[src/rtl/spmv_mem_arbiter_pkg.sv]
// Shared constants for the PE main-memory arbiter.
// Requester indices double as the memory load tag.
package spmv_mem_arbiter_pkg;

  localparam int SPMV_MEM_ADDR_W = 48;
  localparam int SPMV_MEM_DATA_W = 64;
  localparam int SPMV_MEM_TAG_W  = 3;

  localparam int REQ_SPM_CODE  = 0;
  localparam int REQ_SPM_ARG   = 1;
  localparam int REQ_FZIP_CODE = 2;
  localparam int REQ_FZIP_ARG  = 3;
  localparam int REQ_X         = 4;
  localparam int REQ_Y_ST      = 5;

  function automatic int ptr_w(int n);
    return (n > 1) ? $clog2(n) : 1;
  endfunction

endpackage

[src/rtl/spmv_mem_arbiter_if.sv]
// PE main-memory port: request, response and backpressure.
// master = arbiter side, slave = memory side.
interface spmv_mem_arbiter_if
  import spmv_mem_arbiter_pkg::*;
#(
  parameter int ADDR_W = SPMV_MEM_ADDR_W,
  parameter int DATA_W = SPMV_MEM_DATA_W,
  parameter int TAG_W  = SPMV_MEM_TAG_W
);
  logic              mem_req_ld;
  logic              mem_req_st;
  logic [ADDR_W-1:0] mem_req_addr;
  logic [DATA_W-1:0] mem_req_d_or_tag;
  logic              mem_req_stall;
  logic              mem_rsp_push;
  logic [TAG_W-1:0]  mem_rsp_tag;
  logic [DATA_W-1:0] mem_rsp_q;
  logic              mem_rsp_stall;

  modport master (
    output mem_req_ld, mem_req_st,
    output mem_req_addr, mem_req_d_or_tag,
    input  mem_req_stall,
    input  mem_rsp_push, mem_rsp_tag,
    input  mem_rsp_q,
    output mem_rsp_stall
  );

  modport slave (
    input  mem_req_ld, mem_req_st,
    input  mem_req_addr, mem_req_d_or_tag,
    output mem_req_stall,
    output mem_rsp_push, mem_rsp_tag,
    output mem_rsp_q,
    input  mem_rsp_stall
  );
endinterface

[src/rtl/spmv_rr_arbiter.sv]
// Round-robin picker: first eligible requester at or after rr.
// Pointer advances past the winner; unchanged when nobody wins.
module spmv_rr_arbiter #(
  parameter int NUM_REQ = 6,
  parameter int PTR_W   = (NUM_REQ > 1) ? $clog2(NUM_REQ) : 1
) (
  input  logic [NUM_REQ-1:0] eligible,
  input  logic [PTR_W-1:0]   rr,
  output logic [NUM_REQ-1:0] grant,
  output logic [PTR_W-1:0]   rr_next
);
  localparam logic [PTR_W:0] N_C = (PTR_W+1)'(NUM_REQ);

  logic [PTR_W:0] sum;
  logic           found;

  always_comb begin
    grant   = '0;
    rr_next = rr;
    found   = 1'b0;
    sum     = '0;
    for (int k = 0; k < NUM_REQ; k++) begin
      sum = {1'b0, rr} + (PTR_W+1)'(k);
      if (sum >= N_C) sum = sum - N_C;
      if (!found && eligible[sum[PTR_W-1:0]]) begin
        found = 1'b1;
        grant[sum[PTR_W-1:0]] = 1'b1;
        rr_next = (sum + 1'b1 == N_C) ? '0
                : PTR_W'(sum + 1'b1);
      end
    end
  end
endmodule

[src/rtl/spmv_mem_arbiter.sv]
// Shares the PE memory port among stream fetchers with RR
// arbitration, tag-routed responses and per-requester credits.
module spmv_mem_arbiter
  import spmv_mem_arbiter_pkg::*;
#(
  parameter int NUM_REQ = 6,
  parameter int ADDR_W  = SPMV_MEM_ADDR_W,
  parameter int DATA_W  = SPMV_MEM_DATA_W,
  parameter int TAG_W   = SPMV_MEM_TAG_W,
  parameter int MAX_OUT = 16,
  parameter int CNT_W   = 5
) (
  input  logic                      clk,
  input  logic                      rst_n,
  input  logic [NUM_REQ-1:0]        req_ld,
  input  logic [NUM_REQ-1:0]        req_st,
  input  logic [NUM_REQ*ADDR_W-1:0] req_addr,
  input  logic [NUM_REQ*DATA_W-1:0] req_d,
  output logic [NUM_REQ-1:0]        req_stall,
  output logic [NUM_REQ-1:0]        rsp_push,
  output logic [DATA_W-1:0]         rsp_q,
  input  logic [NUM_REQ-1:0]        rsp_stall,
  spmv_mem_arbiter_if.master        mem,
  output logic                      busy,
  output logic                      tag_err
);
  localparam int PTR_W = ptr_w(NUM_REQ);
  localparam logic [CNT_W-1:0] MAX_C = CNT_W'(MAX_OUT);

  logic [PTR_W-1:0]   rr, rr_next;
  logic [CNT_W-1:0]   cnt [NUM_REQ];
  logic [NUM_REQ-1:0] elig, grant;
  logic [NUM_REQ-1:0] gnt_ld, gnt_st;
  logic [NUM_REQ-1:0] rsp_hit, cnt_nz;
  logic [ADDR_W-1:0]  gaddr;
  logic [DATA_W-1:0]  gdata;
  logic               tag_bad;

  always_comb begin
    elig    = '0;
    rsp_hit = '0;
    cnt_nz  = '0;
    gaddr   = '0;
    gdata   = '0;
    for (int i = 0; i < NUM_REQ; i++) begin
      elig[i] = rst_n & ~mem.mem_req_stall
              & ((req_ld[i] & (cnt[i] < MAX_C))
                 | req_st[i]);
      rsp_hit[i] = mem.mem_rsp_push
                 & (mem.mem_rsp_tag == TAG_W'(i));
      cnt_nz[i] = |cnt[i];
      if (grant[i]) begin
        gaddr = req_addr[i*ADDR_W +: ADDR_W];
        gdata = req_st[i] ? req_d[i*DATA_W +: DATA_W]
                          : DATA_W'(i);
      end
    end
  end

  spmv_rr_arbiter #(
    .NUM_REQ (NUM_REQ),
    .PTR_W   (PTR_W)
  ) u_rr (
    .eligible (elig),
    .rr       (rr),
    .grant    (grant),
    .rr_next  (rr_next)
  );

  assign gnt_ld    = grant & req_ld;
  assign gnt_st    = grant & req_st;
  assign req_stall = ~grant;
  assign tag_bad   = mem.mem_rsp_push
                   & (32'(mem.mem_rsp_tag) >= NUM_REQ);

  assign busy = (|cnt_nz) | mem.mem_req_ld | mem.mem_req_st
              | (|(req_ld | req_st));

  always_ff @(posedge clk) begin
    if (!rst_n) begin
      mem.mem_req_ld       <= 1'b0;
      mem.mem_req_st       <= 1'b0;
      mem.mem_req_addr     <= '0;
      mem.mem_req_d_or_tag <= '0;
      mem.mem_rsp_stall    <= 1'b0;
      rsp_push             <= '0;
      rsp_q                <= '0;
      tag_err              <= 1'b0;
      rr                   <= '0;
      for (int i = 0; i < NUM_REQ; i++) cnt[i] <= '0;
    end else begin
      mem.mem_req_ld <= |gnt_ld;
      mem.mem_req_st <= |gnt_st;
      if (|grant) begin
        mem.mem_req_addr     <= gaddr;
        mem.mem_req_d_or_tag <= gdata;
      end
      mem.mem_rsp_stall <= |rsp_stall;
      rsp_push          <= rsp_hit;
      rsp_q             <= mem.mem_rsp_q;
      tag_err           <= tag_err | tag_bad;
      rr                <= rr_next;
      // simultaneous grant and response cancel out
      for (int i = 0; i < NUM_REQ; i++) begin
        if (gnt_ld[i] && !rsp_hit[i])
          cnt[i] <= cnt[i] + 1'b1;
        else if (rsp_hit[i] && !gnt_ld[i] && cnt_nz[i])
          cnt[i] <= cnt[i] - 1'b1;
      end
    end
  end
endmodule

[src/flat_wrapper.sv]
// flat-port wrapper written by rule: the top's interface ports become plain ports
module spmv_mem_arbiter_flat import spmv_mem_arbiter_pkg::*;
#(
  parameter int NUM_REQ = 6,
  parameter int ADDR_W  = SPMV_MEM_ADDR_W,
  parameter int DATA_W  = SPMV_MEM_DATA_W,
  parameter int TAG_W   = SPMV_MEM_TAG_W,
  parameter int MAX_OUT = 16,
  parameter int CNT_W   = 5
)
  (clk, rst_n, req_ld, req_st, req_addr, req_d, req_stall, rsp_push, rsp_q, rsp_stall, busy, tag_err, mem_mem_req_ld, mem_mem_req_st, mem_mem_req_addr, mem_mem_req_d_or_tag, mem_mem_req_stall, mem_mem_rsp_push, mem_mem_rsp_tag, mem_mem_rsp_q, mem_mem_rsp_stall);
  spmv_mem_arbiter_if #(.ADDR_W(ADDR_W), .DATA_W(DATA_W), .TAG_W(TAG_W)) mem_i ();
  input  logic clk;
  input  logic rst_n;
  input  logic [NUM_REQ-1:0] req_ld;
  input  logic [NUM_REQ-1:0] req_st;
  input  logic [NUM_REQ*ADDR_W-1:0] req_addr;
  input  logic [NUM_REQ*DATA_W-1:0] req_d;
  output logic [NUM_REQ-1:0] req_stall;
  output logic [NUM_REQ-1:0] rsp_push;
  output logic [DATA_W-1:0] rsp_q;
  input  logic [NUM_REQ-1:0] rsp_stall;
  output logic busy;
  output logic tag_err;
  output wire logic [$bits(mem_i.mem_req_ld)-1:0] mem_mem_req_ld;
  output wire logic [$bits(mem_i.mem_req_st)-1:0] mem_mem_req_st;
  output wire logic [$bits(mem_i.mem_req_addr)-1:0] mem_mem_req_addr;
  output wire logic [$bits(mem_i.mem_req_d_or_tag)-1:0] mem_mem_req_d_or_tag;
  input wire logic [$bits(mem_i.mem_req_stall)-1:0] mem_mem_req_stall;
  input wire logic [$bits(mem_i.mem_rsp_push)-1:0] mem_mem_rsp_push;
  input wire logic [$bits(mem_i.mem_rsp_tag)-1:0] mem_mem_rsp_tag;
  input wire logic [$bits(mem_i.mem_rsp_q)-1:0] mem_mem_rsp_q;
  output wire logic [$bits(mem_i.mem_rsp_stall)-1:0] mem_mem_rsp_stall;
  assign mem_mem_req_ld = mem_i.mem_req_ld;
  assign mem_mem_req_st = mem_i.mem_req_st;
  assign mem_mem_req_addr = mem_i.mem_req_addr;
  assign mem_mem_req_d_or_tag = mem_i.mem_req_d_or_tag;
  assign mem_i.mem_req_stall = mem_mem_req_stall;
  assign mem_i.mem_rsp_push = mem_mem_rsp_push;
  assign mem_i.mem_rsp_tag = mem_mem_rsp_tag;
  assign mem_i.mem_rsp_q = mem_mem_rsp_q;
  assign mem_mem_rsp_stall = mem_i.mem_rsp_stall;
  spmv_mem_arbiter #(.NUM_REQ(NUM_REQ), .ADDR_W(ADDR_W), .DATA_W(DATA_W), .TAG_W(TAG_W), .MAX_OUT(MAX_OUT), .CNT_W(CNT_W)) u_core (.clk(clk), .rst_n(rst_n), .req_ld(req_ld), .req_st(req_st), .req_addr(req_addr), .req_d(req_d), .req_stall(req_stall), .rsp_push(rsp_push), .rsp_q(rsp_q), .rsp_stall(rsp_stall), .mem(mem_i), .busy(busy), .tag_err(tag_err));
endmodule
[config.mk]
export PLATFORM = ihp-sg13g2
export DESIGN_NAME = spmv_mem_arbiter_flat
export DESIGN_NICKNAME = d
export VERILOG_FILES = /design/src/rtl/spmv_mem_arbiter_pkg.sv /design/src/rtl/spmv_mem_arbiter_if.sv /design/src/rtl/spmv_rr_arbiter.sv /design/src/rtl/spmv_mem_arbiter.sv /design/src/flat_wrapper.sv
export SDC_FILE = /design/constraint.sdc
export NUM_CORES = 1
export LEC_CHECK = 0
export BUFFER_PORTS_ARGS = -buffer_cell sg13g2_buf_1
export CAP_MARGIN = 20
export CORE_AREA = 20 20 309 312
export DETAILED_ROUTE_END_ITERATION = 10
export DIE_AREA = 0 0 329 332
export PLACE_DENSITY_LB_ADDON = 0.3
export SYNTH_ARGS = -nofsm -noshare
export SYNTH_HDL_FRONTEND = slang
export SYNTH_HIERARCHICAL = 1
export SYNTH_SLANG_ARGS = --single-unit
[constraint.sdc]
create_clock -name clk -period 8.7 [get_ports clk]
set_clock_uncertainty 0.1 [all_clocks]
set_input_delay 0.87 -clock clk [delete_from_list [all_inputs] [get_ports clk]]
set_output_delay 0.87 -clock clk [all_outputs]
set_load 0.05 [all_outputs]
[ihp-sg13g2_excerpts/config.mk]
# Some lines of ihp-sg13g2/config.mk
# A value set with ?= is a default, which the design's own settings replace.
export DONT_USE_CELLS += \
sg13g2_lgcp_1 \
sg13g2_sighold \
sg13g2_slgcp_1 \
sg13g2_dfrbp_2
export IO_PLACER_V ?= Metal2
export IO_PLACER_H ?= Metal3
export MIN_ROUTING_LAYER    ?= Metal2
export MAX_ROUTING_LAYER    ?= Metal5
[ihp-sg13g2_excerpts/tech.lef]
# Some lines of ihp-sg13g2/lef/sg13g2_tech.lef
LAYER Metal1
  TYPE ROUTING ;
  DIRECTION HORIZONTAL ;
  PITCH 0.42 ;
  WIDTH 0.16 ;
END Metal1
LAYER Metal2
  TYPE ROUTING ;
  DIRECTION VERTICAL ;
  PITCH 0.48 ;
  WIDTH 0.20 ;
END Metal2
LAYER Metal3
  TYPE ROUTING ;
  DIRECTION HORIZONTAL ;
  PITCH 0.42 ;
  WIDTH 0.20 ;
END Metal3
LAYER Metal4
  TYPE ROUTING ;
  DIRECTION VERTICAL ;
  PITCH 0.48 ;
  WIDTH 0.20 ;
END Metal4
LAYER Metal5
  TYPE ROUTING ;
  DIRECTION HORIZONTAL ;
  PITCH 0.42 ;
  WIDTH 0.20 ;
END Metal5
# Some lines of ihp-sg13g2/lef/sg13g2_stdcell.lef
SITE CoreSite
  CLASS CORE ;
  SIZE 0.48 BY 3.78 ;
END CoreSite
[ihp-sg13g2_excerpts/setRC.tcl]
# Some lines of ihp-sg13g2/setRC.tcl
# kohm/um and pF/um, for estimates until the routed wires are extracted.
set_layer_rc -layer Metal2 -resistance 2.53519E-03 -capacitance 1.69121E-04
set_layer_rc -layer Metal3 -resistance 1.54329E-03 -capacitance 1.82832E-04
set_layer_rc -layer Metal4 -resistance 6.31424E-04 -capacitance 1.66454E-04
set_layer_rc -layer Metal5 -resistance 6.84051E-04 -capacitance 8.57431E-05
set_wire_rc -signal -resistance 2.07259E-03 -capacitance 1.73072E-04
set_wire_rc -clock -resistance 2.48603E-03 -capacitance 1.44812E-04
[ihp-sg13g2_excerpts/cells.lib]
/* Excerpt of the cell library that the flow read, with its values unchanged. It holds, for a
   selection of cell families, the type with the most instances after synthesis. Some cells of the
   worst setup path after synthesis are included. Some of that path's arcs have their delay table,
   in full. Of an arc's conditions, only those that set its delay on the path are kept. Other cells,
   attributes and tables are omitted. */
/* ihp-sg13g2/lib/sg13g2_stdcell_typ_1p20V_25C.lib */
library (sg13g2_stdcell_typ_1p20V_25C) {
  delay_model : table_lookup;
  capacitive_load_unit (1,pf);
  leakage_power_unit : "1pW";
  time_unit : "1ns";
  voltage_unit : "1V";
  nom_temperature : 25;
  nom_voltage : 1.2;
  operating_conditions (sg13g2_stdcell_typ_1p20V_25C) {
    process : 1;
    temperature : 25;
    voltage : 1.2;
  }
  lu_table_template (TIMING_DELAY_7x7ds1) {
    variable_1 : input_net_transition;
    variable_2 : total_output_net_capacitance;
  }
  cell (sg13g2_a221oi_1) {
    area : 14.5152;
    cell_leakage_power : 157.856;
    pin (Y) {
      direction : "output";
      function : "!((A1*A2)+(B1*B2)+C1)";
      max_capacitance : 0.3;
    }
    pin (A1) {
      direction : "input";
      capacitance : 0.00296655;
    }
    pin (A2) {
      direction : "input";
      capacitance : 0.00300247;
    }
    pin (B1) {
      direction : "input";
      capacitance : 0.00292453;
    }
    pin (B2) {
      direction : "input";
      capacitance : 0.00302059;
    }
    pin (C1) {
      direction : "input";
      capacitance : 0.0028559;
    }
  }
  cell (sg13g2_a22oi_1) {
    area : 10.8486;
    pin (Y) {
      direction : "output";
      function : "!((A1*A2)+(B1*B2))";
      max_capacitance : 0.3;
      timing () {
        related_pin : "B2";
        timing_sense : negative_unate;
        timing_type : combinational;
        when : "(A1 * !A2)";
        cell_fall (TIMING_DELAY_7x7ds1) {
          index_1 ("0.0186, 0.0966, 0.174, 0.3294, 0.6408, 1.263, 2.5074");
          index_2 ("0.001, 0.0234, 0.039, 0.0648, 0.108, 0.18, 0.3");
          values ( \
            "0.0346027, 0.128508, 0.192537, 0.297978, 0.474808, 0.768829, 1.25867", \
            "0.0598503, 0.170419, 0.23514, 0.340913, 0.517417, 0.811947, 1.30177", \
            "0.0741788, 0.206527, 0.275347, 0.382694, 0.559502, 0.853616, 1.34394", \
            "0.0935818, 0.263053, 0.343488, 0.461037, 0.642365, 0.936887, 1.42612", \
            "0.1207, 0.346919, 0.449692, 0.590871, 0.795374, 1.10384, 1.59528", \
            "0.156251, 0.466003, 0.601299, 0.786018, 1.0386, 1.39681, 1.92503", \
            "0.202641, 0.623543, 0.812434, 1.06019, 1.39482, 1.84742, 2.47895" \
          );
        }
      }
    }
    pin (A1) {
      direction : "input";
      capacitance : 0.00310361;
    }
    pin (A2) {
      direction : "input";
      capacitance : 0.00309569;
    }
    pin (B1) {
      direction : "input";
      capacitance : 0.00303787;
    }
    pin (B2) {
      direction : "input";
      capacitance : 0.00301539;
    }
  }
  cell (sg13g2_dfrbpq_1) {
    area : 48.9888;
    cell_leakage_power : 510.516;
    pin (Q) {
      direction : "output";
      function : "IQ";
      max_capacitance : 0.3;
    }
    pin (CLK) {
      direction : "input";
      capacitance : 0.00276968;
    }
    pin (D) {
      direction : "input";
      capacitance : 0.00141962;
    }
    pin (RESET_B) {
      direction : "input";
      capacitance : 0.00508666;
    }
    ff (IQ,IQN) {
      clear : "RESET_B'";
      clocked_on : "CLK";
      next_state : "D";
    }
  }
  cell (sg13g2_nor3_2) {
    area : 16.3296;
    pin (Y) {
      direction : "output";
      function : "!(A+B+C)";
      max_capacitance : 0.6;
      timing () {
        related_pin : "A";
        timing_sense : negative_unate;
        timing_type : combinational;
        cell_fall (TIMING_DELAY_7x7ds1) {
          index_1 ("0.0186, 0.0966, 0.174, 0.3294, 0.6408, 1.263, 2.5074");
          index_2 ("0.001, 0.0468, 0.078, 0.1296, 0.216, 0.36, 0.6");
          values ( \
            "0.0262725, 0.0810748, 0.116136, 0.173623, 0.269644, 0.42869, 0.693746", \
            "0.0566135, 0.128272, 0.165481, 0.22373, 0.319471, 0.478643, 0.74375", \
            "0.0743555, 0.164919, 0.207855, 0.270521, 0.368586, 0.527861, 0.792652", \
            "0.0987933, 0.220839, 0.274707, 0.350323, 0.459083, 0.62431, 0.890151", \
            "0.131998, 0.302776, 0.376038, 0.474456, 0.609862, 0.800712, 1.08347", \
            "0.173993, 0.417637, 0.521407, 0.656807, 0.839378, 1.0822, 1.41932", \
            "0.224347, 0.56549, 0.717142, 0.913593, 1.16654, 1.502, 1.94158" \
          );
        }
      }
    }
    pin (A) {
      direction : "input";
      capacitance : 0.00575969;
    }
    pin (B) {
      direction : "input";
      capacitance : 0.0057518;
    }
    pin (C) {
      direction : "input";
      capacitance : 0.00557185;
    }
  }
  cell (sg13g2_o21ai_1) {
    area : 9.072;
    cell_leakage_power : 126.64;
    pin (Y) {
      direction : "output";
      function : "!((A1+A2)*B1)";
      max_capacitance : 0.3;
    }
    pin (A1) {
      direction : "input";
      capacitance : 0.00337155;
    }
    pin (A2) {
      direction : "input";
      capacitance : 0.0033406;
    }
    pin (B1) {
      direction : "input";
      capacitance : 0.00320963;
    }
  }
}
---- Yosys cells after proc, flatten, opt, wreduce, memory -nomap -nowiden ----
Memory sizes are Yosys's and may differ from the RTL's.
Index checks and enable logic that the tools add are counted.
word-level totals
  register bits ........................... 189
  memory bits (writable) .................. 30
  bits of input ports ..................... 761
  output and inout bits ................... 193
  memories ................................ 1
operators by class
  add/sub/neg operators ................... 29
  $lt $le $gt $ge ......................... 25
  eq/ne operators ......................... 11
  mux-type cells .......................... 126
  bitwise logic cells ..................... 52
  reductions and logical operators ........ 60
memory list
  memory      depth  bits a word  read ports  clocked after memory_dff  write ports  RTL line                text
  u_core.cnt  6      5            6           0                         6            spmv_mem_arbiter.sv:31  logic [CNT_W-1:0] cnt [NUM_REQ];
operator list
  cell                                                                           count
  64-bit 2-to-1 mux                                                              12
  48-bit 2-to-1 mux                                                              6
  1-bit 2-to-1 mux                                                               60
  5-bit 2-to-1 mux                                                               12
  3-bit 2-to-1 mux                                                               12
  6-bit 2-to-1 mux                                                               6
  6-bit OR                                                                       6
  5-bit by 1-bit adder with 5-bit output (second input constant)                 6
  5-bit less-than comparator (second input constant)                             6
  30-bit OR reduction                                                            1
  5-bit OR reduction                                                             6
  6-bit OR reduction                                                             5
  5-bit by 1-bit subtractor with 5-bit output (second input constant)            6
  1-bit logical AND                                                              29
  4-bit by 1-bit adder with 4-bit output (second input constant)                 6
  4-bit by 3-bit == test with 1-bit output (second input constant)               6
  3-bit by 4-bit less-than comparator with 1-bit output (second input constant)  6
  4-bit 2-to-1 mux                                                               6
  1-bit OR                                                                       22
  1-bit AND                                                                      20
  4-bit by 3-bit >= comparator with 1-bit output (second input constant)         5
  4-bit by 3-bit subtractor with 4-bit output (second input constant)            5
  1-bit binary-select mux with 3-bit select                                      6
  1-bit demux with 3-bit select                                                  6
  15 further kinds                                                               42

---- Depth between registers and ports, before layout ----
  depth after elaboration ................. 31
  gate-level depth with buffers ........... 22
  depth with buffers taken out ............ 15

---- Cells and area by module ----
Netlist, hierarchy kept.
modules (own cells, without submodules)
  module            instances  cells an instance  area an instance (sq um)
  spmv_mem_arbiter  1          1,759              25,834.0
  spmv_rr_arbiter   1          183                2,104.2

---- Worst setup path after synthesis ----
No wires, ideal clock.
  kind .................................... in2out
  start ................................... input rst_n
  end ..................................... output req_stall[3]
  arrival ................................. 2,732 ps
  required time ........................... 7,730 ps
  path slack .............................. 4,998 ps
  cell stages on the path ................. 15
  buffers on the path ..................... 5
  path through ............................ buf_8 > buf_1 > nand2b_1 > buf_1 > nor2_1 > nand3b_1 > o21ai_1 > a221oi_1 > and2_1 > nor3_2 > a21oi_1 > a22oi_1 > buf_2 > inv_2 > buf_1
on the way
  longest elaborated chain between the ends .. 21
ends and longest elaborated chain
  what                                       RTL line                text
  start, declared                            flat_wrapper.sv:14      input logic rst_n;
  1-bit AND (*)                              spmv_mem_arbiter.sv:46  elig[i] = rst_n & ~mem.mem_req_stall
  1-bit AND (*)                              spmv_mem_arbiter.sv:47  & ((req_ld[i] & (cnt[i] < MAX_C))
  net u_core.elig[4]                         spmv_mem_arbiter.sv:32  logic [NUM_REQ-1:0] elig, grant;
  1-bit binary-select mux with 3-bit select  spmv_rr_arbiter.sv:25   if (!found && eligible[sum[PTR_W-1:0]]) begin
  1-bit 2-to-1 mux (implied by the code)     spmv_rr_arbiter.sv:25
  1-bit 2-to-1 mux                           spmv_rr_arbiter.sv:25
  1-bit zero test                            spmv_rr_arbiter.sv:25
  1-bit logical AND                          spmv_rr_arbiter.sv:25
  (+7 left out)                              --
  1-bit zero test                            spmv_rr_arbiter.sv:25
  1-bit logical AND                          spmv_rr_arbiter.sv:25
  1-bit 2-to-1 mux                           spmv_rr_arbiter.sv:25
  1-bit zero test                            spmv_rr_arbiter.sv:25
  1-bit logical AND                          spmv_rr_arbiter.sv:25
  6-bit 2-to-1 mux (*)                       spmv_rr_arbiter.sv:25
  net u_core.grant[3]                        spmv_mem_arbiter.sv:32
  6-bit inverter (*)                         spmv_mem_arbiter.sv:72  assign req_stall = ~grant;
  end, declared                              flat_wrapper.sv:19      output logic [NUM_REQ-1:0] req_stall;
The timed path passes the listed nets; every way through them passes the cells marked *. The select of a mux whose other input is x is not followed.

---- Worst setup path in the final report ----
  start ................................... input rst_n
  end ..................................... register, netlist name u_core/mem.mem_req_d_or_tag[24]
RTL lines
  what                                       RTL line                text
  1-bit AND (*)                              spmv_mem_arbiter.sv:46
  1-bit AND (*)                              spmv_mem_arbiter.sv:47
  net u_core.elig[4]                         spmv_mem_arbiter.sv:32
  1-bit binary-select mux with 3-bit select  spmv_rr_arbiter.sv:25
  1-bit 2-to-1 mux (implied by the code)     spmv_rr_arbiter.sv:25
  1-bit 2-to-1 mux                           spmv_rr_arbiter.sv:25
  1-bit zero test                            spmv_rr_arbiter.sv:25
  1-bit logical AND                          spmv_rr_arbiter.sv:25
  (+7 left out)                              --
  1-bit zero test                            spmv_rr_arbiter.sv:25
  1-bit logical AND                          spmv_rr_arbiter.sv:25
  1-bit 2-to-1 mux                           spmv_rr_arbiter.sv:25
  1-bit zero test                            spmv_rr_arbiter.sv:25
  1-bit logical AND                          spmv_rr_arbiter.sv:25
  6-bit 2-to-1 mux (*)                       spmv_rr_arbiter.sv:25
  net u_core.grant[2]                        spmv_mem_arbiter.sv:32
  64-bit 2-to-1 mux (4 in a row)             spmv_mem_arbiter.sv:52  if (grant[i]) begin
Marked as above.
A chain may end at the register's enable or synchronous reset.

---- Use of the excerpt's cells after synthesis ----
instances and area
  cell type                      count  area of all instances (sq um)
  dfrbpq_1                       219    10,728.5
  o21ai_1                        209    1,896.0
  a221oi_1                       171    2,482.1
  a22oi_1                        144    1,562.2
  nor3_2                         4      65.3
  types not in the excerpt (38)  1,195  11,203.9
  total                          1,942  27,938.1

---- Worst setup path after synthesis, arc by arc ----
No wires, ideal clock.
start of the path
  kind .................................... in2out
  arrival at the input port ............... 0.8700 ns
arcs
  cell type  timing arc  edge in and out  slew at the input (ns)  load (pF)  arc delay (ns)
  buf_8      A to X      rise to rise     0.0000                  0.0240     0.0558
  buf_1      A to X      rise to rise     0.0246                  0.0275     0.1295
  nand2b_1   B to Y      rise to fall     0.1203                  0.0022     0.0717
  buf_1      A to X      fall to fall     0.0392                  0.0184     0.1046
  nor2_1     A to Y      fall to rise     0.0655                  0.0222     0.1846
  nand3b_1   A_N to Y    rise to rise     0.1988                  0.0033     0.1212
  o21ai_1    B1 to Y     rise to fall     0.0392                  0.0029     0.0446
  a221oi_1   B1 to Y     fall to rise     0.0414                  0.0230     0.3012
  and2_1     A to X      rise to rise     0.3511                  0.0147     0.1975
  nor3_2     A to Y      rise to fall     0.0788                  0.0176     0.0742
  a21oi_1    A2 to Y     fall to rise     0.0658                  0.0031     0.0845
  a22oi_1    B2 to Y     rise to fall     0.0656                  0.0026     0.0571
  buf_2      A to X      fall to fall     0.0612                  0.0213     0.1084
  inv_2      A to Y      fall to rise     0.0462                  0.0125     0.0424
  buf_1      A to X      rise to rise     0.0374                  0.0812     0.2845
at the end point
  arrival ................................. 2.7319 ns
  required time ........................... 7.7300 ns
  path slack .............................. 4.9981 ns

==> flow_summary.html <==
<table>
<tr><th>Metric</th><th>Value</th></tr>
<tr><th colspan="2">Run status</th></tr>
<tr><td>Outcome</td><td>finished clean</td></tr>
<tr><th colspan="2">Synthesis</th></tr>
<tr><td>Mean cell area of the mapped netlist</td><td>14.4 um^2</td></tr>
<tr><td>Biggest area consumer among synthesized cells</td><td>dfrbpq_1</td></tr>
<tr><td>Leading cell types by total area after synthesis</td><td>dfrbpq_1 (38%), a221oi_1 (8.9%), o21ai_1 (6.8%), a22oi_1 (5.6%), a21oi_1 (5.4%)</td></tr>
<tr><td>Number of library cell types mapped by synthesis</td><td>43</td></tr>
<tr><td>Most used flip-flop cell after synthesis</td><td>dfrbpq_1</td></tr>
<tr><td>Summed instance area of the synthesized netlist</td><td>0.0279 mm^2</td></tr>
<tr><td>Number of synthesized register bits</td><td>219</td></tr>
<tr><td>Area fraction of the dominant cell type after synthesis</td><td>38.4%</td></tr>
<tr><td>Post-synthesis instance total</td><td>1942</td></tr>
<tr><td>Sequential cell area fraction in the yosys report</td><td>38.4%</td></tr>
<tr><td>Synth warnings</td><td>5</td></tr>
<tr><th colspan="2">Routing</th></tr>
<tr><td>Detail Route Antenna Nets</td><td>0</td></tr>
<tr><td>Iter 0 DRT Violations</td><td>2019</td></tr>
<tr><td>Wire length on Metal3</td><td>62200 um</td></tr>
<tr><td>Drt pass-1 iters</td><td>5</td></tr>
<tr><td>Total wire length</td><td>128000 um</td></tr>
<tr><td>Detailed-route vias per instance</td><td>6.39</td></tr>
<tr><td>Average routed wire per standard cell</td><td>40.5 um</td></tr>
<tr><td>Vias after detailed routing</td><td>20.2k</td></tr>
<tr><td>DRT Metal2 WL</td><td>53700 um</td></tr>
<tr><td>Post-route DRC violation count</td><td>0</td></tr>
<tr><td>Length of routed Metal4 wiring</td><td>10900 um</td></tr>
<tr><th colspan="2">Global route</th></tr>
<tr><td>Overall Global Routing Usage</td><td>14.7%</td></tr>
<tr><td>Initial antenna violation count</td><td>10</td></tr>
<tr><td>Global-route wire length before repair</td><td>175000 um</td></tr>
<tr><td>Total congestion overflow</td><td>0</td></tr>
<tr><td>Via count of the first global-routing pass</td><td>20.0k</td></tr>
<tr><td>Largest net degree at the start of global routing</td><td>9</td></tr>
<tr><th colspan="2">Cells and area</th></tr>
<tr><td>Post-route cell area</td><td>0.0377 mm^2</td></tr>
<tr><td>Final Core Density</td><td>45.5%</td></tr>
<tr><td>Number of nets at the end of the flow</td><td>3922</td></tr>
<tr><td>Share of layout cells above drive strength 1</td><td>1.80%</td></tr>
<tr><td>Area growth from synthesis to layout</td><td>34.9%</td></tr>
<tr><th colspan="2">Worst hold path</th></tr>
<tr><td>Hold Path Sink</td><td>u_core/mem.mem_req_d_or_tag[0]$_SDFFE_PN0P_</td></tr>
<tr><td>Worst hold path depth</td><td>2</td></tr>
<tr><td>Hold Crit Class</td><td>register to register</td></tr>
<tr><td>Launch instance of the worst min-delay path</td><td>u_core/mem.mem_req_d_or_tag[0]$_SDFFE_PN0P_</td></tr>
<tr><th colspan="2">Setup path</th></tr>
<tr><td>Top fanout value on the critical path</td><td>8</td></tr>
<tr><td>CP Data Arrival Time</td><td>5.02 ns</td></tr>
<tr><td>Endpoint of the worst register-to-register path</td><td>u_core/mem.mem_req_d_or_tag[24]$_SDFFE_PN0P_</td></tr>
<tr><td>Crit Reg-Reg Startpoint</td><td>u_core/rr[2]$_SDFF_PN0_</td></tr>
<tr><td>Crit. End Element</td><td>register</td></tr>
<tr><td>Depth of the worst register-to-register path</td><td>22</td></tr>
<tr><td>WP data required</td><td>8.73 ns</td></tr>
<tr><td>Startpoint kind of the worst setup timing path</td><td>primary input</td></tr>
<tr><td>Worst setup slack for register-to-register paths</td><td>4.18 ns</td></tr>
<tr><td>WS Path Type</td><td>primary input to register</td></tr>
<tr><th colspan="2">Timing</th></tr>
<tr><td>Hold Worst Slack</td><td>0.186 ns</td></tr>
<tr><td>Max-fanout violation count</td><td>0</td></tr>
<tr><td>Slew at the pin closest to its max-slew limit</td><td>0.633 ns</td></tr>
<tr><td>Setup repair after global routing missed its margin</td><td>false</td></tr>
<tr><td>Setup violations, final</td><td>0</td></tr>
<tr><td>FMAX</td><td>201 MHz</td></tr>
<tr><td>Final worst path period share</td><td>57.3%</td></tr>
<tr><td>Slew Viols, Final</td><td>0</td></tr>
<tr><td>Normalized max-slew margin</td><td>74.8%</td></tr>
<tr><td>Number of failing hold endpoints at the final stage</td><td>0</td></tr>
<tr><td>Post-Route Setup TNS</td><td>0 ns</td></tr>
<tr><td>Final worst path period need</td><td>4.99 ns</td></tr>
<tr><th colspan="2">Clock tree</th></tr>
<tr><td>CTS buffer count</td><td>33</td></tr>
<tr><td>Gates resized, CTS repair</td><td>0</td></tr>
<tr><td>Clock tree from TritonCTS</td><td>built</td></tr>
<tr><td>Clock insertion delay at the later pin of the skew report</td><td>0.26 ns</td></tr>
<tr><td>Post-CTS setup buffer count</td><td>0</td></tr>
<tr><td>Maximum buffer depth of the clock tree</td><td>3</td></tr>
<tr><td>CTS HTree Levels</td><td>2</td></tr>
<tr><td>Worst-path clk slew</td><td>0.03 ns</td></tr>
<tr><td>Clock sink count</td><td>219</td></tr>
<tr><td>Root buffer selected by CTS</td><td>buf_16</td></tr>
<tr><td>Cts-stage hold buffer count</td><td>0</td></tr>
<tr><th colspan="2">Floorplan</th></tr>
<tr><td>Core box area</td><td>0.0829 mm^2</td></tr>
<tr><td>Site Rows</td><td>76</td></tr>
<tr><td>Die height</td><td>332 um</td></tr>
<tr><td>Total Die Area</td><td>0.109 mm^2</td></tr>
<tr><td>Die boundary width</td><td>329 um</td></tr>
<tr><td>Number of top-level pins</td><td>954</td></tr>
<tr><td>Number of well-tap cells placed</td><td>0</td></tr>
<tr><td>Initial Utilization</td><td>33.7%</td></tr>
<tr><th colspan="2">Placement</th></tr>
<tr><td>Area after DPL</td><td>0.0361 mm^2</td></tr>
<tr><td>Gpl congestion</td><td>0.750</td></tr>
<tr><td>Dpl hpwl</td><td>114000 um</td></tr>
<tr><td>PortBufs</td><td>953</td></tr>
<tr><th colspan="2">Power and ir drop</th></tr>
<tr><td>Total chip power</td><td>5.85 mW</td></tr>
<tr><td>Power per cell area</td><td>155 mW/mm^2</td></tr>
<tr><td>Cell leakage power</td><td>2980 nW</td></tr>
<tr><td>Worst IR drop on VDD</td><td>2.78 mV</td></tr>
<tr><th colspan="2">Flow run</th></tr>
<tr><td>Max-capacitance violation count</td><td>0</td></tr>
</table>
-- where the power goes --
| part | internal (mW) | total, mW | switching, mW |
|---|---|---|---|
| Combinational | 0.991 | 3.18 | 2.19 |
| Sequential | 1.69 | 1.78 | 0.0878 |
| Clock | 0.568 | 0.883 | 0.312 |
-- per-stage QoR --
stage | setup WS [ns] | instances
global placement | 3.74 | 3126
CTS | 3.84 | 3160
floorplan | 5.00 | 2160
finish | 3.71 | 3168
detailed placement | 3.56 | 3126
global route | 3.43 | 3168
-- cells in the final DEF, fill, tap and decap left out, types with 2 or more instances in the layout --
| master | instances |
|---|---|
| mux2_1 | 24 |
| nand2b_1 | 19 |
| a22oi_1 | 144 |
| nor4_2 | 2 |
| dfrbpq_1 | 219 |
| a21o_1 | 10 |
| o21ai_1 | 209 |
| tiehi | 219 |
| inv_2 | 2 |
| inv_1 | 26 |
| and2_1 | 151 |
| mux4_1 | 3 |
| a21oi_1 | 166 |
| mux2_2 | 3 |
| nor2_1 | 109 |
| xnor2_1 | 4 |
| nor3_2 | 4 |
| nor2b_2 | 2 |
| nand3_1 | 39 |
| and4_1 | 2 |
| xor2_1 | 3 |
| nor2b_1 | 136 |
| a221oi_1 | 171 |
| or4_1 | 5 |
| nor2_2 | 3 |
| nor3_1 | 20 |
| and3_1 | 8 |
| buf_1 | 1195 |
| or2_2 | 3 |
| nand2_1 | 110 |
| antennanp | 8 |
| nand4_1 | 16 |
| or2_1 | 9 |
| or3_1 | 57 |
| buf_16 | 34 |
| nand3b_1 | 13 |
| nor4_1 | 16 |
-- logic make-up after synthesis --
group,after synthesis,share of synthesized area [%]
buf+inv,257,8.01
flops,219,38.4
simple gates,727,23.9
other cells,1,0.0260
compound gates,701,27.2
mux,30,2.18
xor+xnor,7,0.364
-- layout make-up --
type | instances | area [um^2]
Tie cell | 219 | 1590
Inverter | 28 | 156
Antenna cell | 8 | 43.5
Multi-Input combinational cell | 1465 | 15000
Timing Repair Buffer | 1195 | 8670
Sequential cell | 219 | 10700
Clock buffer | 34 | 1540
Fill cell | 5182 | 45200
-- how the worst max path moves through the flow --
stage,from,slack [ns],to,depth (start not counted)
3_5_place_dp,rst_n,3.56,u_core/mem.mem_req_d_or_tag[24]$_SDFFE_PN0P_,21
2_1_floorplan,rst_n,5.00,req_stall[3],15
6_report,rst_n,3.71,u_core/mem.mem_req_d_or_tag[24]$_SDFFE_PN0P_,21
5_1_grt,rst_n,3.43,u_core/mem.mem_req_d_or_tag[29]$_SDFFE_PN0P_,21
3_3_place_gp,rst_n,3.74,u_core/mem.mem_req_d_or_tag[24]$_SDFFE_PN0P_,21
4_1_cts,rst_n,3.84,u_core/mem.mem_req_d_or_tag[24]$_SDFFE_PN0P_,21
-- worst max-delay path: stages --
cell      delay (ns)
buf_1           0.14
nand2b_1        0.21
nor2_1          0.35
nand3b_1        0.16
o21ai_1         0.06
a221oi_1        0.44
and2_1          0.24
nor3_2          0.10
nand2b_1        0.06
nand4_1         0.37
or2_1           0.26
nor4_1          0.19
buf_1           0.20
buf_1           0.18
buf_1           0.22
buf_1           0.21
buf_1           0.20
buf_1           0.19
buf_1           0.18
a221oi_1        0.07
a21oi_1         0.10
-- synthesized netlist by cell type, drive strengths merged (13+ instances only) --
master	count
nand2	111
a22oi	144
nor2	112
a21oi	167
dfrbpq	219
inv	28
nor2b	138
nand3b	13
mux2	27
nand2b	20
nand3	39
nor3	24
nand4	16
or3	57
o21ai	209
nor4	18
a221oi	171
buf	229
and2	151
-- routing by layer --
layer | global-route usage [%] | share of wire, % | vias to the layer above
Metal1 | - | - | 9524
Metal2 | 31.3 | 42 | 9378
Metal3 | 25.5 | 48 | 1219
Metal4 | 2.15 | 8.5 | 109
Metal5 | 0.521 | 1.3 | -
-- flip-flops by register name, indices dropped and copies added (netlist names) --
| name | count |
|---|---|
| u_core/cnt | 30 |
| u_core/mem.mem_req_addr | 48 |
| u_core/mem.mem_req_d_or_tag | 64 |
| u_core/mem.mem_req_ld | 1 |
| u_core/mem.mem_req_st | 1 |
| u_core/mem.mem_rsp_stall | 1 |
| u_core/rr | 3 |
| u_core/rsp_push | 6 |
| u_core/rsp_q | 64 |
| u_core/tag_err | 1 |
Note: power is estimated with default switching activity, not from simulation.
